<file path="config.mk">
export PLATFORM = ihp-sg13g2
export DESIGN_NAME = wb_writeback_unit_flat
export DESIGN_NICKNAME = d
export VERILOG_FILES = /design/src/rtl/wb_writeback_unit_pkg.sv /design/src/rtl/wb_writeback_unit_if.sv /design/src/rtl/wb_writeback_unit_timeout_ctr.sv /design/src/rtl/wb_writeback_unit.sv /design/src/flat_wrapper.sv
export SDC_FILE = /design/constraint.sdc
export NUM_CORES = 1
export LEC_CHECK = 0
export BUFFER_PORTS_ARGS = -buffer_cell sg13g2_buf_2
export CAP_MARGIN = 20
export CORE_MARGIN = 20
export CORE_UTILIZATION = 50
export DETAILED_ROUTE_END_ITERATION = 7
export PLACE_DENSITY_LB_ADDON = 0.08
export SLEW_MARGIN = 20
export SYNTH_ARGS = -nofsm -noshare
export SYNTH_HDL_FRONTEND = slang
export SYNTH_SLANG_ARGS = --single-unit
export TNS_END_PERCENT = 100
</file>
<file path="constraint.sdc">
create_clock -name clk -period 1.7 [get_ports clk]
set_input_delay 0 -clock clk [delete_from_list [all_inputs] [get_ports clk]]
set_output_delay 0 -clock clk [all_outputs]
set_load 0.1 [all_outputs]
</file>
<file path="src/rtl/wb_writeback_unit_pkg.sv">
// Shared definitions for the writeback stage: state encoding, the PC register index and the
// default load timeout. The hazard unit imports the same package.
package wb_writeback_unit_pkg;

   typedef enum logic {
      WB_IDLE     = 1'b0,
      WB_WAIT_MEM = 1'b1
   } wb_state_e;

   localparam int          WB_DATA_W_DFLT  = 32;
   localparam int          WB_REG_AW_DFLT  = 4;
   localparam int          WB_TIMEOUT_DFLT = 16;
   localparam logic [3:0]  REG_PC          = 4'hF;

   // Timer width that can hold TIMEOUT-1.
   function automatic int timer_w(input int timeout);
      return (timeout < 2) ? 1 : $clog2(timeout);
   endfunction

endpackage

</file>
<file path="src/rtl/wb_writeback_unit_if.sv">
// MEM handshake, SRAM load return and register-file write port of the writeback stage.
// The retire_cnt signal exists only when WB_RETIRE_CNT_EN is defined.
interface wb_writeback_unit_if #(
   parameter int DATA_W = 32,
   parameter int REG_AW = 4
);
   logic              mem_valid;
   logic              mem_ready;
   logic              MEM_WB_EN;
   logic              MEM_R_EN;
   logic [REG_AW-1:0] MEM_Dest;
   logic [DATA_W-1:0] ALU_Res;
   logic              sram_rvalid;
   logic [DATA_W-1:0] sram_rdata;
   logic [REG_AW-1:0] WB_Dest;
   logic [DATA_W-1:0] WB_Value;
   logic              WB_WB_EN;
   logic              wb_err;
`ifdef WB_RETIRE_CNT_EN
   logic [31:0]       retire_cnt;

   modport slave (
      input  mem_valid, MEM_WB_EN, MEM_R_EN, MEM_Dest, ALU_Res, sram_rvalid, sram_rdata,
      output mem_ready, WB_Dest, WB_Value, WB_WB_EN, wb_err, retire_cnt
   );
   modport master (
      output mem_valid, MEM_WB_EN, MEM_R_EN, MEM_Dest, ALU_Res, sram_rvalid, sram_rdata,
      input  mem_ready, WB_Dest, WB_Value, WB_WB_EN, wb_err, retire_cnt
   );
`else
   modport slave (
      input  mem_valid, MEM_WB_EN, MEM_R_EN, MEM_Dest, ALU_Res, sram_rvalid, sram_rdata,
      output mem_ready, WB_Dest, WB_Value, WB_WB_EN, wb_err
   );
   modport master (
      output mem_valid, MEM_WB_EN, MEM_R_EN, MEM_Dest, ALU_Res, sram_rvalid, sram_rdata,
      input  mem_ready, WB_Dest, WB_Value, WB_WB_EN, wb_err
   );
`endif
endinterface

</file>
<file path="src/rtl/wb_writeback_unit_timeout_ctr.sv">
// Load-wait timer: cleared on load accept, counts while enabled, flags expiry at TIMEOUT-1.
module wb_timeout_ctr
   import wb_writeback_unit_pkg::*;
#(
   parameter int TIMEOUT = WB_TIMEOUT_DFLT
) (
   input  logic clk,
   input  logic rst,
   input  logic clr_i,
   input  logic en_i,
   output logic expire_o
);
   localparam int CW = timer_w(TIMEOUT);

   logic [CW-1:0] cnt_q, cnt_d;

   assign expire_o = (cnt_q == CW'(TIMEOUT - 1));

   // Holds at the terminal count so a stale timer never wraps back into range.
   always_comb begin
      cnt_d = cnt_q;
      if (clr_i)                cnt_d = '0;
      else if (en_i && !expire_o) cnt_d = cnt_q + 1'b1;
   end

   always_ff @(posedge clk or negedge rst) begin
      if (!rst) cnt_q <= '0;
      else      cnt_q <= cnt_d;
   end
endmodule

</file>
<file path="src/rtl/wb_writeback_unit.sv">
// Writeback stage: retires MEM results, waits for SRAM load data, drives a registered
// register-file write pulse. Optional retire counter under WB_RETIRE_CNT_EN.
module wb_writeback_unit
   import wb_writeback_unit_pkg::*;
#(
   parameter int DATA_W  = WB_DATA_W_DFLT,
   parameter int REG_AW  = WB_REG_AW_DFLT,
   parameter int TIMEOUT = WB_TIMEOUT_DFLT
) (
   input logic               clk,
   input logic               rst,
   wb_writeback_unit_if.slave bus
);
   localparam logic [REG_AW-1:0] PC_IDX = '1;

   wb_state_e         state_q, state_d;
   logic [REG_AW-1:0] dest_q, dest_d;
   logic [DATA_W-1:0] value_q, value_d;
   logic              wben_q, wben_d;
   logic              err_q, err_d;
   logic [REG_AW-1:0] ld_dest_q, ld_dest_d;
   logic              ld_wben_q, ld_wben_d;
   logic              mem_ready;
   logic              tmr_clr, tmr_en, tmr_exp;

   wb_timeout_ctr #(.TIMEOUT(TIMEOUT)) u_tmr (
      .clk      (clk),
      .rst      (rst),
      .clr_i    (tmr_clr),
      .en_i     (tmr_en),
      .expire_o (tmr_exp)
   );

   always_comb begin
      state_d   = state_q;
      dest_d    = dest_q;
      value_d   = value_q;
      wben_d    = 1'b0;
      err_d     = err_q;
      ld_dest_d = ld_dest_q;
      ld_wben_d = ld_wben_q;
      tmr_clr   = 1'b0;
      tmr_en    = 1'b0;
      mem_ready = 1'b0;
      case (state_q)
         WB_IDLE: begin
            mem_ready = 1'b1;
            // No load outstanding, so any returning data is unsolicited.
            if (bus.sram_rvalid) err_d = 1'b1;
            if (bus.mem_valid) begin
               if (bus.MEM_R_EN) begin
                  ld_dest_d = bus.MEM_Dest;
                  ld_wben_d = bus.MEM_WB_EN;
                  tmr_clr   = 1'b1;
                  state_d   = WB_WAIT_MEM;
               end else begin
                  wben_d  = bus.MEM_WB_EN && (bus.MEM_Dest != PC_IDX);
                  value_d = bus.ALU_Res;
                  dest_d  = bus.MEM_Dest;
               end
            end
         end
         WB_WAIT_MEM: begin
            tmr_en = 1'b1;
            // Data arriving on the expiry cycle still completes the load.
            if (bus.sram_rvalid) begin
               wben_d  = ld_wben_q && (ld_dest_q != PC_IDX);
               value_d = bus.sram_rdata;
               dest_d  = ld_dest_q;
               state_d = WB_IDLE;
            end else if (tmr_exp) begin
               err_d   = 1'b1;
               state_d = WB_IDLE;
            end
         end
         default: state_d = WB_IDLE;
      endcase
   end

   always_ff @(posedge clk or negedge rst) begin
      if (!rst) begin
         state_q   <= WB_IDLE;
         dest_q    <= '0;
         value_q   <= '0;
         wben_q    <= 1'b0;
         err_q     <= 1'b0;
         ld_dest_q <= '0;
         ld_wben_q <= 1'b0;
      end else begin
         state_q   <= state_d;
         dest_q    <= dest_d;
         value_q   <= value_d;
         wben_q    <= wben_d;
         err_q     <= err_d;
         ld_dest_q <= ld_dest_d;
         ld_wben_q <= ld_wben_d;
      end
   end

   assign bus.mem_ready = mem_ready;
   assign bus.WB_Dest   = dest_q;
   assign bus.WB_Value  = value_q;
   assign bus.WB_WB_EN  = wben_q;
   assign bus.wb_err    = err_q;

`ifdef WB_RETIRE_CNT_EN
   logic [31:0] retire_q, retire_d;

   assign retire_d = wben_q ? retire_q + 32'd1 : retire_q;

   always_ff @(posedge clk or negedge rst) begin
      if (!rst) retire_q <= '0;
      else      retire_q <= retire_d;
   end

   assign bus.retire_cnt = retire_q;
`endif
endmodule

</file>
<file path="src/flat_wrapper.sv">
// flat-port wrapper written by rule: the top's interface ports become plain ports
module wb_writeback_unit_flat import wb_writeback_unit_pkg::*;
#(
   parameter int DATA_W  = WB_DATA_W_DFLT,
   parameter int REG_AW  = WB_REG_AW_DFLT,
   parameter int TIMEOUT = WB_TIMEOUT_DFLT
)
  (clk, rst, bus_mem_valid, bus_MEM_WB_EN, bus_MEM_R_EN, bus_MEM_Dest, bus_ALU_Res, bus_sram_rvalid, bus_sram_rdata, bus_mem_ready, bus_WB_Dest, bus_WB_Value, bus_WB_WB_EN, bus_wb_err);
  wb_writeback_unit_if #(.DATA_W(DATA_W), .REG_AW(REG_AW)) bus_i ();
  input logic clk;
  input logic rst;
  input wire logic [$bits(bus_i.mem_valid)-1:0] bus_mem_valid;
  input wire logic [$bits(bus_i.MEM_WB_EN)-1:0] bus_MEM_WB_EN;
  input wire logic [$bits(bus_i.MEM_R_EN)-1:0] bus_MEM_R_EN;
  input wire logic [$bits(bus_i.MEM_Dest)-1:0] bus_MEM_Dest;
  input wire logic [$bits(bus_i.ALU_Res)-1:0] bus_ALU_Res;
  input wire logic [$bits(bus_i.sram_rvalid)-1:0] bus_sram_rvalid;
  input wire logic [$bits(bus_i.sram_rdata)-1:0] bus_sram_rdata;
  output wire logic [$bits(bus_i.mem_ready)-1:0] bus_mem_ready;
  output wire logic [$bits(bus_i.WB_Dest)-1:0] bus_WB_Dest;
  output wire logic [$bits(bus_i.WB_Value)-1:0] bus_WB_Value;
  output wire logic [$bits(bus_i.WB_WB_EN)-1:0] bus_WB_WB_EN;
  output wire logic [$bits(bus_i.wb_err)-1:0] bus_wb_err;
  assign bus_i.mem_valid = bus_mem_valid;
  assign bus_i.MEM_WB_EN = bus_MEM_WB_EN;
  assign bus_i.MEM_R_EN = bus_MEM_R_EN;
  assign bus_i.MEM_Dest = bus_MEM_Dest;
  assign bus_i.ALU_Res = bus_ALU_Res;
  assign bus_i.sram_rvalid = bus_sram_rvalid;
  assign bus_i.sram_rdata = bus_sram_rdata;
  assign bus_mem_ready = bus_i.mem_ready;
  assign bus_WB_Dest = bus_i.WB_Dest;
  assign bus_WB_Value = bus_i.WB_Value;
  assign bus_WB_WB_EN = bus_i.WB_WB_EN;
  assign bus_wb_err = bus_i.wb_err;
  wb_writeback_unit #(.DATA_W(DATA_W), .REG_AW(REG_AW), .TIMEOUT(TIMEOUT)) u_core (.clk(clk), .rst(rst), .bus(bus_i));
endmodule
</file>
* Word-level counts from Yosys, hierarchy flattened
Index checks and enable logic that the tools add are counted.
** Operators by class
- $add $sub $neg :: 1
- $mul :: 0
- Div/mod/pow operators :: 0
- Magnitude comparators :: 0
- Eq/ne operators :: 9
- Shift-type cells :: 0
- Multiplexer cells :: 26
- Bitwise logic cells :: 1
- Reduce and logical (&&, ||, !) cells :: 8
** Operator list (count)
- 2-to-1 mux 32 bit :: 3
- case mux 32 bit (2 select lines) :: 1
- 2-to-1 mux 4 bit :: 5
- 2-to-1 mux 1 bit :: 13
- inequality test 2 bit, second input constant :: 6
- AND reduction 3 bit :: 3
- inequality test 4 bit, second input constant :: 2
- case mux 4 bit (2 select lines) :: 1
- case mux 1 bit (2 select lines) :: 3
- adder 4 x 1 -> 4 bit, second input constant :: 1
- == test 4 bit, second input constant :: 1
- logical AND 1 bit :: 3
- nonzero test 2 bit :: 1
- logical NOT 1 bit :: 1
- NOT 1 bit :: 1
** Word-level totals
- Bits in registers :: 48
- Latch bits :: 0
- Memory bits (writable) :: 0
- ROM bits :: 0
- Bits of input ports :: 74
- Output and inout port bits :: 39
- Logic and storage cells :: 53
- Memories kept :: 0

* Depth between registers and ports, before layout
- Depth after elaboration :: 5
- Gate-level depth with buffers :: 6
- Depth with buffers taken out :: 3

* By module
From an unflattened synthesis, not the netlist that was laid out.
** Unflattened totals
- Cells, all modules :: 244
- Area, all modules :: 4149.5 um2
** Modules (own cells, without submodules)
- wb_writeback_unit :: instances 1, cells an instance 223, area an instance 3792.1 um2, sequential area each 2155.5 um2
- wb_timeout_ctr :: instances 1, cells an instance 21, area an instance 357.4 um2, sequential area each 196.0 um2

* Worst setup path after synthesis
Ideal clock, no wire load.
- Path type :: register -> register
- Start :: register u_core.state_q
- End :: register u_core.dest_q[0] (netlist: u_core.bus.WB_Dest[0])
- Setup time :: 126 ps
- Data arrival time :: 828 ps
- Required time :: 1574 ps
- Path slack :: 746 ps
- Cell stages (with the launch flop) :: 7
- Buffers on the path :: 3
- Period minus slack after synthesis :: 954 ps
- Cell sequence :: dfrbpq_1 > buf_16 > and2_1 > a21o_1 > buf_8 > buf_16 > mux2_1
** Between the ends
- Cells in the longest elaborated chain, start to end :: 3
- Elaborated cells on any way between the ends :: 6
- Classes of those cells :: eq/ne (3); mux (1); bitwise (1); reduce/logical (1)
** Ends and longest elaborated chain
- start, declared :: line wb_writeback_unit.sv:16 : wb_state_e state_q, state_d;
- start signal, assigned :: line wb_writeback_unit.sv:90 : state_q <= state_d;
- NOT 1 bit (no source line)
- inequality test 2 bit (no source line)
- AND reduction 3 bit (no source line)
- end signal, assigned :: line wb_writeback_unit.sv:91 : dest_q <= dest_d;
- end, declared :: line wb_writeback_unit.sv:17 : logic [REG_AW-1:0] dest_q, dest_d;
Several ways; a longest one is shown, not always the timed one.
A chain may end at the register's enable or synchronous reset.

* Worst setup path in the final report
- Start :: register u_core.state_q
- End :: register u_core.value_q[13] (netlist: u_core.bus.WB_Value[13])
** Between the ends
- Cells in the longest elaborated chain, start to end :: 3
- Elaborated cells on any way between the ends :: 6
- Classes of those cells :: eq/ne (3); mux (1); bitwise (1); reduce/logical (1)
** Ends and longest elaborated chain
- NOT 1 bit (no source line)
- inequality test 2 bit (no source line)
- AND reduction 3 bit (no source line)
- end signal, assigned :: line wb_writeback_unit.sv:92 : value_q <= value_d;
- end, declared :: line wb_writeback_unit.sv:18 : logic [DATA_W-1:0] value_q, value_d;
Several ways; a longest one is shown, not always the timed one.

==> run summary <==
LAYOUT
-------------------------------------------------------------------------------------------
Share of final-layout standard cells stronger than drive strength 1                  0.4092
Layout Utilization                                                                   0.6837
Final Non-Filler Cells                                                                  303
Commonest cells after routing, fill and taps aside                             sg13g2_buf_2, sg13g2_mux2_1, sg13g2_dfrbpq_1, sg13g2_buf_1, sg13g2_buf_4
Antenna diodes                                                                            0
Nets                                                                                    379
Commonest non-fill, non-tap cell in the layout                                 sg13g2_buf_2
Growth of design area from synthesis to finish                                       28.14%

CTS
-------------------------------------------------------------------------------------------
Worst-skew pair later-pin latency                                                    230 ps
CTS Hold Buffers Added                                                                    8
Clock tree sinks                                                                         48
Clock tree from TritonCTS                                                              done
CTS buffer count                                                                          9
Level count of the clock H-tree                                                           3
Reg clk slew, reported paths                                                          40 ps
Clock buffer depth                                                                        2
Resized cells post-CTS                                                                    0
Library cell used as clock root buffer                                         sg13g2_buf_4
Number of setup buffers added after CTS                                                   0

LOGIC SYNTHESIS
-------------------------------------------------------------------------------------------
Post-synth cell types                                                                    22
Cell area after synthesis                                                          4275 um2
Synthesized Nets                                                                        237
Number of synthesized register bits                                                      48
Sequential fraction of the synthesis area                                            0.5501
Synthesized instance count                                                              163
Number of warning messages in the yosys log                                               1
Avg Synthesized Cell Area                                                         26.23 um2

POWER AND IR DROP
-------------------------------------------------------------------------------------------
Max IR drop VDD                                                                  0.008315 V
Power density relative to cell area                                             1073 nW/um2
Final Power                                                                         5877 uW
Leakage power of the design                                                       0.2001 uW

CRITICAL PATH
-------------------------------------------------------------------------------------------
Element type at the critical path end                                             flip-flop
Worst path buffer plus inverter count                                                     3
Worst Setup Path Type                                                          flip-flop to flip-flop
Critical Path Max Stage Delay                                                        250 ps
WP data arrival                                                                     1440 ps
Worst R2R Path Depth                                                                      5
Critical path, cell by cell                                                    buf_1 > buf_2 > buf_1 > mux2_1 > mux2_1
Largest fanout on the critical path                                                       8
Family of cells with the greatest summed delay on the critical path            buffers and inverters
Critical Path Start Type                                                          flip-flop
Endpoint of the lowest-slack register-to-register path                         u_core.bus.WB_Value[13]
Slowest cell on the critical path                                              sg13g2_dfrbpq_1
RR Startpoint                                                                  u_core.state_q
R2R Setup Slk                                                                        380 ps
WP data required                                                                    1810 ps

WORST HOLD PATH
-------------------------------------------------------------------------------------------
Start point of the worst hold path                                             bus_sram_rvalid
Class of the tightest hold or removal check                                    input pin to flip-flop
Hold Crit Endpoint                                                             u_core.state_q
Worst Hold Depth                                                                          3

TIMING
-------------------------------------------------------------------------------------------
Count of pins over their slew limit                                                       0
Fmax achieved                                                                     755.1 MHz
Setup repair after global routing missed its margin                                   false
Max-slew headroom                                                                    0.8719
Final Hold Fails                                                                          0
Smallest hold slack                                                                39.10 ps
Clock period minus final worst setup slack                                          1324 ps
Final setup violation count                                                               0
Setup skew after layout                                                            4.410 ps
Max-fanout violation count                                                                0
Slew at the pin with the worst max-slew slack                                      321.3 ps
Final total negative setup slack                                                       0 ps
Final period utilization                                                             0.7790

JOB
-------------------------------------------------------------------------------------------
Max-cap violation count                                                                   0

PLACED DESIGN
-------------------------------------------------------------------------------------------
GP Congestion                                                                        0.5709
DPL Wire Length                                                                    7.219 mm
Cells after DPL                                                                         286
Total of buffers placed on input and output ports                                       112

DIE
-------------------------------------------------------------------------------------------
Width of the die                                                                   132.5 um
Ports                                                                                   113
Starting Density                                                                     0.5335
Number of tap cells added at floorplan                                                    0
Total core area                                                                    8012 um2
Number of rows created at floorplan                                                      23
Die Area                                                                          17550 um2
Die Span Y                                                                         132.5 um

DRT
-------------------------------------------------------------------------------------------
Total DRC errors in the routed layout                                                     0
Final wirelength                                                                   8.790 mm
First-pass DRT Iterations                                                                 4
Routed via count                                                                       1682
Number of vias per cell                                                               5.551
Final ANT Viol Nets                                                                       0
Number of design-rule violations left by the first detailed-router iteration             39
Average wire per cell in the routed design                                         29.01 um

RUN STATUS
-------------------------------------------------------------------------------------------
Run status                                                                     finished clean

GLOBAL ROUTING
-------------------------------------------------------------------------------------------
Vias in the first global route                                                         1877
Residual overflow from global routing                                                     0
First-pass GRT wire length                                                         13.31 mm
Initial antenna violation count                                                           0
Maximum number of pins on one net before global-route repair                              9
Overall global routing resource usage                                               0.07020

## report_power, final
part           total (uW)  switching, uW  internal, uW
Combinational        2980           2020           957
Sequential           2470            194          2270
Clock                 427            232           195
Total                5880           2450          3430
## metrics by stage
stage	area [um2]	worst slack (ps)
after floorplan	4275	745.9
after global placement	5216	441.5
after detailed placement	5216	373.0
after CTS	5478	359.6
after global routing	5478	273.9
final	5478	375.7
## worst max path at each step
stage	from	endpoint	slack, ps	cells after the start
CTS	u_core.state_q	u_core.bus.WB_Value[13]	360	5
detailed placement	u_core.state_q	u_core.bus.WB_Value[13]	370	5
finish	u_core.state_q	u_core.bus.WB_Value[13]	380	5
global placement	u_core.state_q	u_core.bus.WB_Value[16]	440	5
global route	u_core.state_q	u_core.bus.WB_Value[13]	270	5
floorplan	u_core.state_q	u_core.bus.WB_Dest[0]	750	6
## state kept, by name (all words and copies together), names as in the netlist
register and cells:
u_core.ld_dest_q 4, u_core.bus.wb_err 1, u_core.u_tmr.cnt_q 4, u_core.bus.WB_Dest 4
u_core.state_q 1, u_core.bus.WB_Value 32, u_core.ld_wben_q 1, u_core.bus.WB_WB_EN 1
## routing by layer
metal,track usage,wire length [um],up-vias
Metal5,0,0,-
Metal3,0.1089,3961,5
Metal4,0,53,0
Metal1,-,-,916
Metal2,0.1811,4776,761
## area by class of cell
class / instances / area [um2]
timing repair buffer: 141 / 1317
inverter: 3 / 16.33
multi-input combinational: 102 / 1662
clock buffer: 9 / 130.6
sequential: 48 / 2351
fill: 369 / 2535
## logic make-up after synthesis
group | synth area share
DFF | 0.5501
buffers and inverters | 0.06112
muxes | 0.3311
AOI/OAI and AO/OA | 0.02079
and+or+nand+nor | 0.03353
xor gates and xnor gates | 0.003396
## cell usage after synthesis
library cell | number | area share
sg13g2_mux2_1 | 78 | 0.33
sg13g2_dfrbpq_1 | 48 | 0.55
sg13g2_buf_16 | 4 | 0.042
sg13g2_nand4_1 | 4 | 0.010
sg13g2_a21oi_1 | 3 | 0.0064
sg13g2_buf_1 | 3 | 0.0051
sg13g2_inv_1 | 3 | 0.0038
sg13g2_nand2_1 | 3 | 0.0051
sg13g2_a221oi_1 | 2 | 0.0068
sg13g2_buf_2 | 2 | 0.0042
sg13g2_nand3_1 | 2 | 0.0042
sg13g2_a21o_1 | 1 | 0.0030
sg13g2_a22oi_1 | 1 | 0.0025
sg13g2_and2_1 | 1 | 0.0021
sg13g2_buf_8 | 1 | 0.0055
sg13g2_nand3b_1 | 1 | 0.0030
sg13g2_nor2_1 | 1 | 0.0017
sg13g2_nor2b_2 | 1 | 0.0030
sg13g2_nor3_1 | 1 | 0.0021
sg13g2_o21ai_1 | 1 | 0.0021
sg13g2_or2_1 | 1 | 0.0021
sg13g2_xnor2_1 | 1 | 0.0034
## worst register-to-register path, stage by stage, from the launching register on
cell             delay, ps
sg13g2_dfrbpq_1        250
sg13g2_buf_1           200
sg13g2_buf_2           190
sg13g2_buf_1           240
sg13g2_mux2_1          220
sg13g2_mux2_1          110
(Power assumes the default switching activity.)
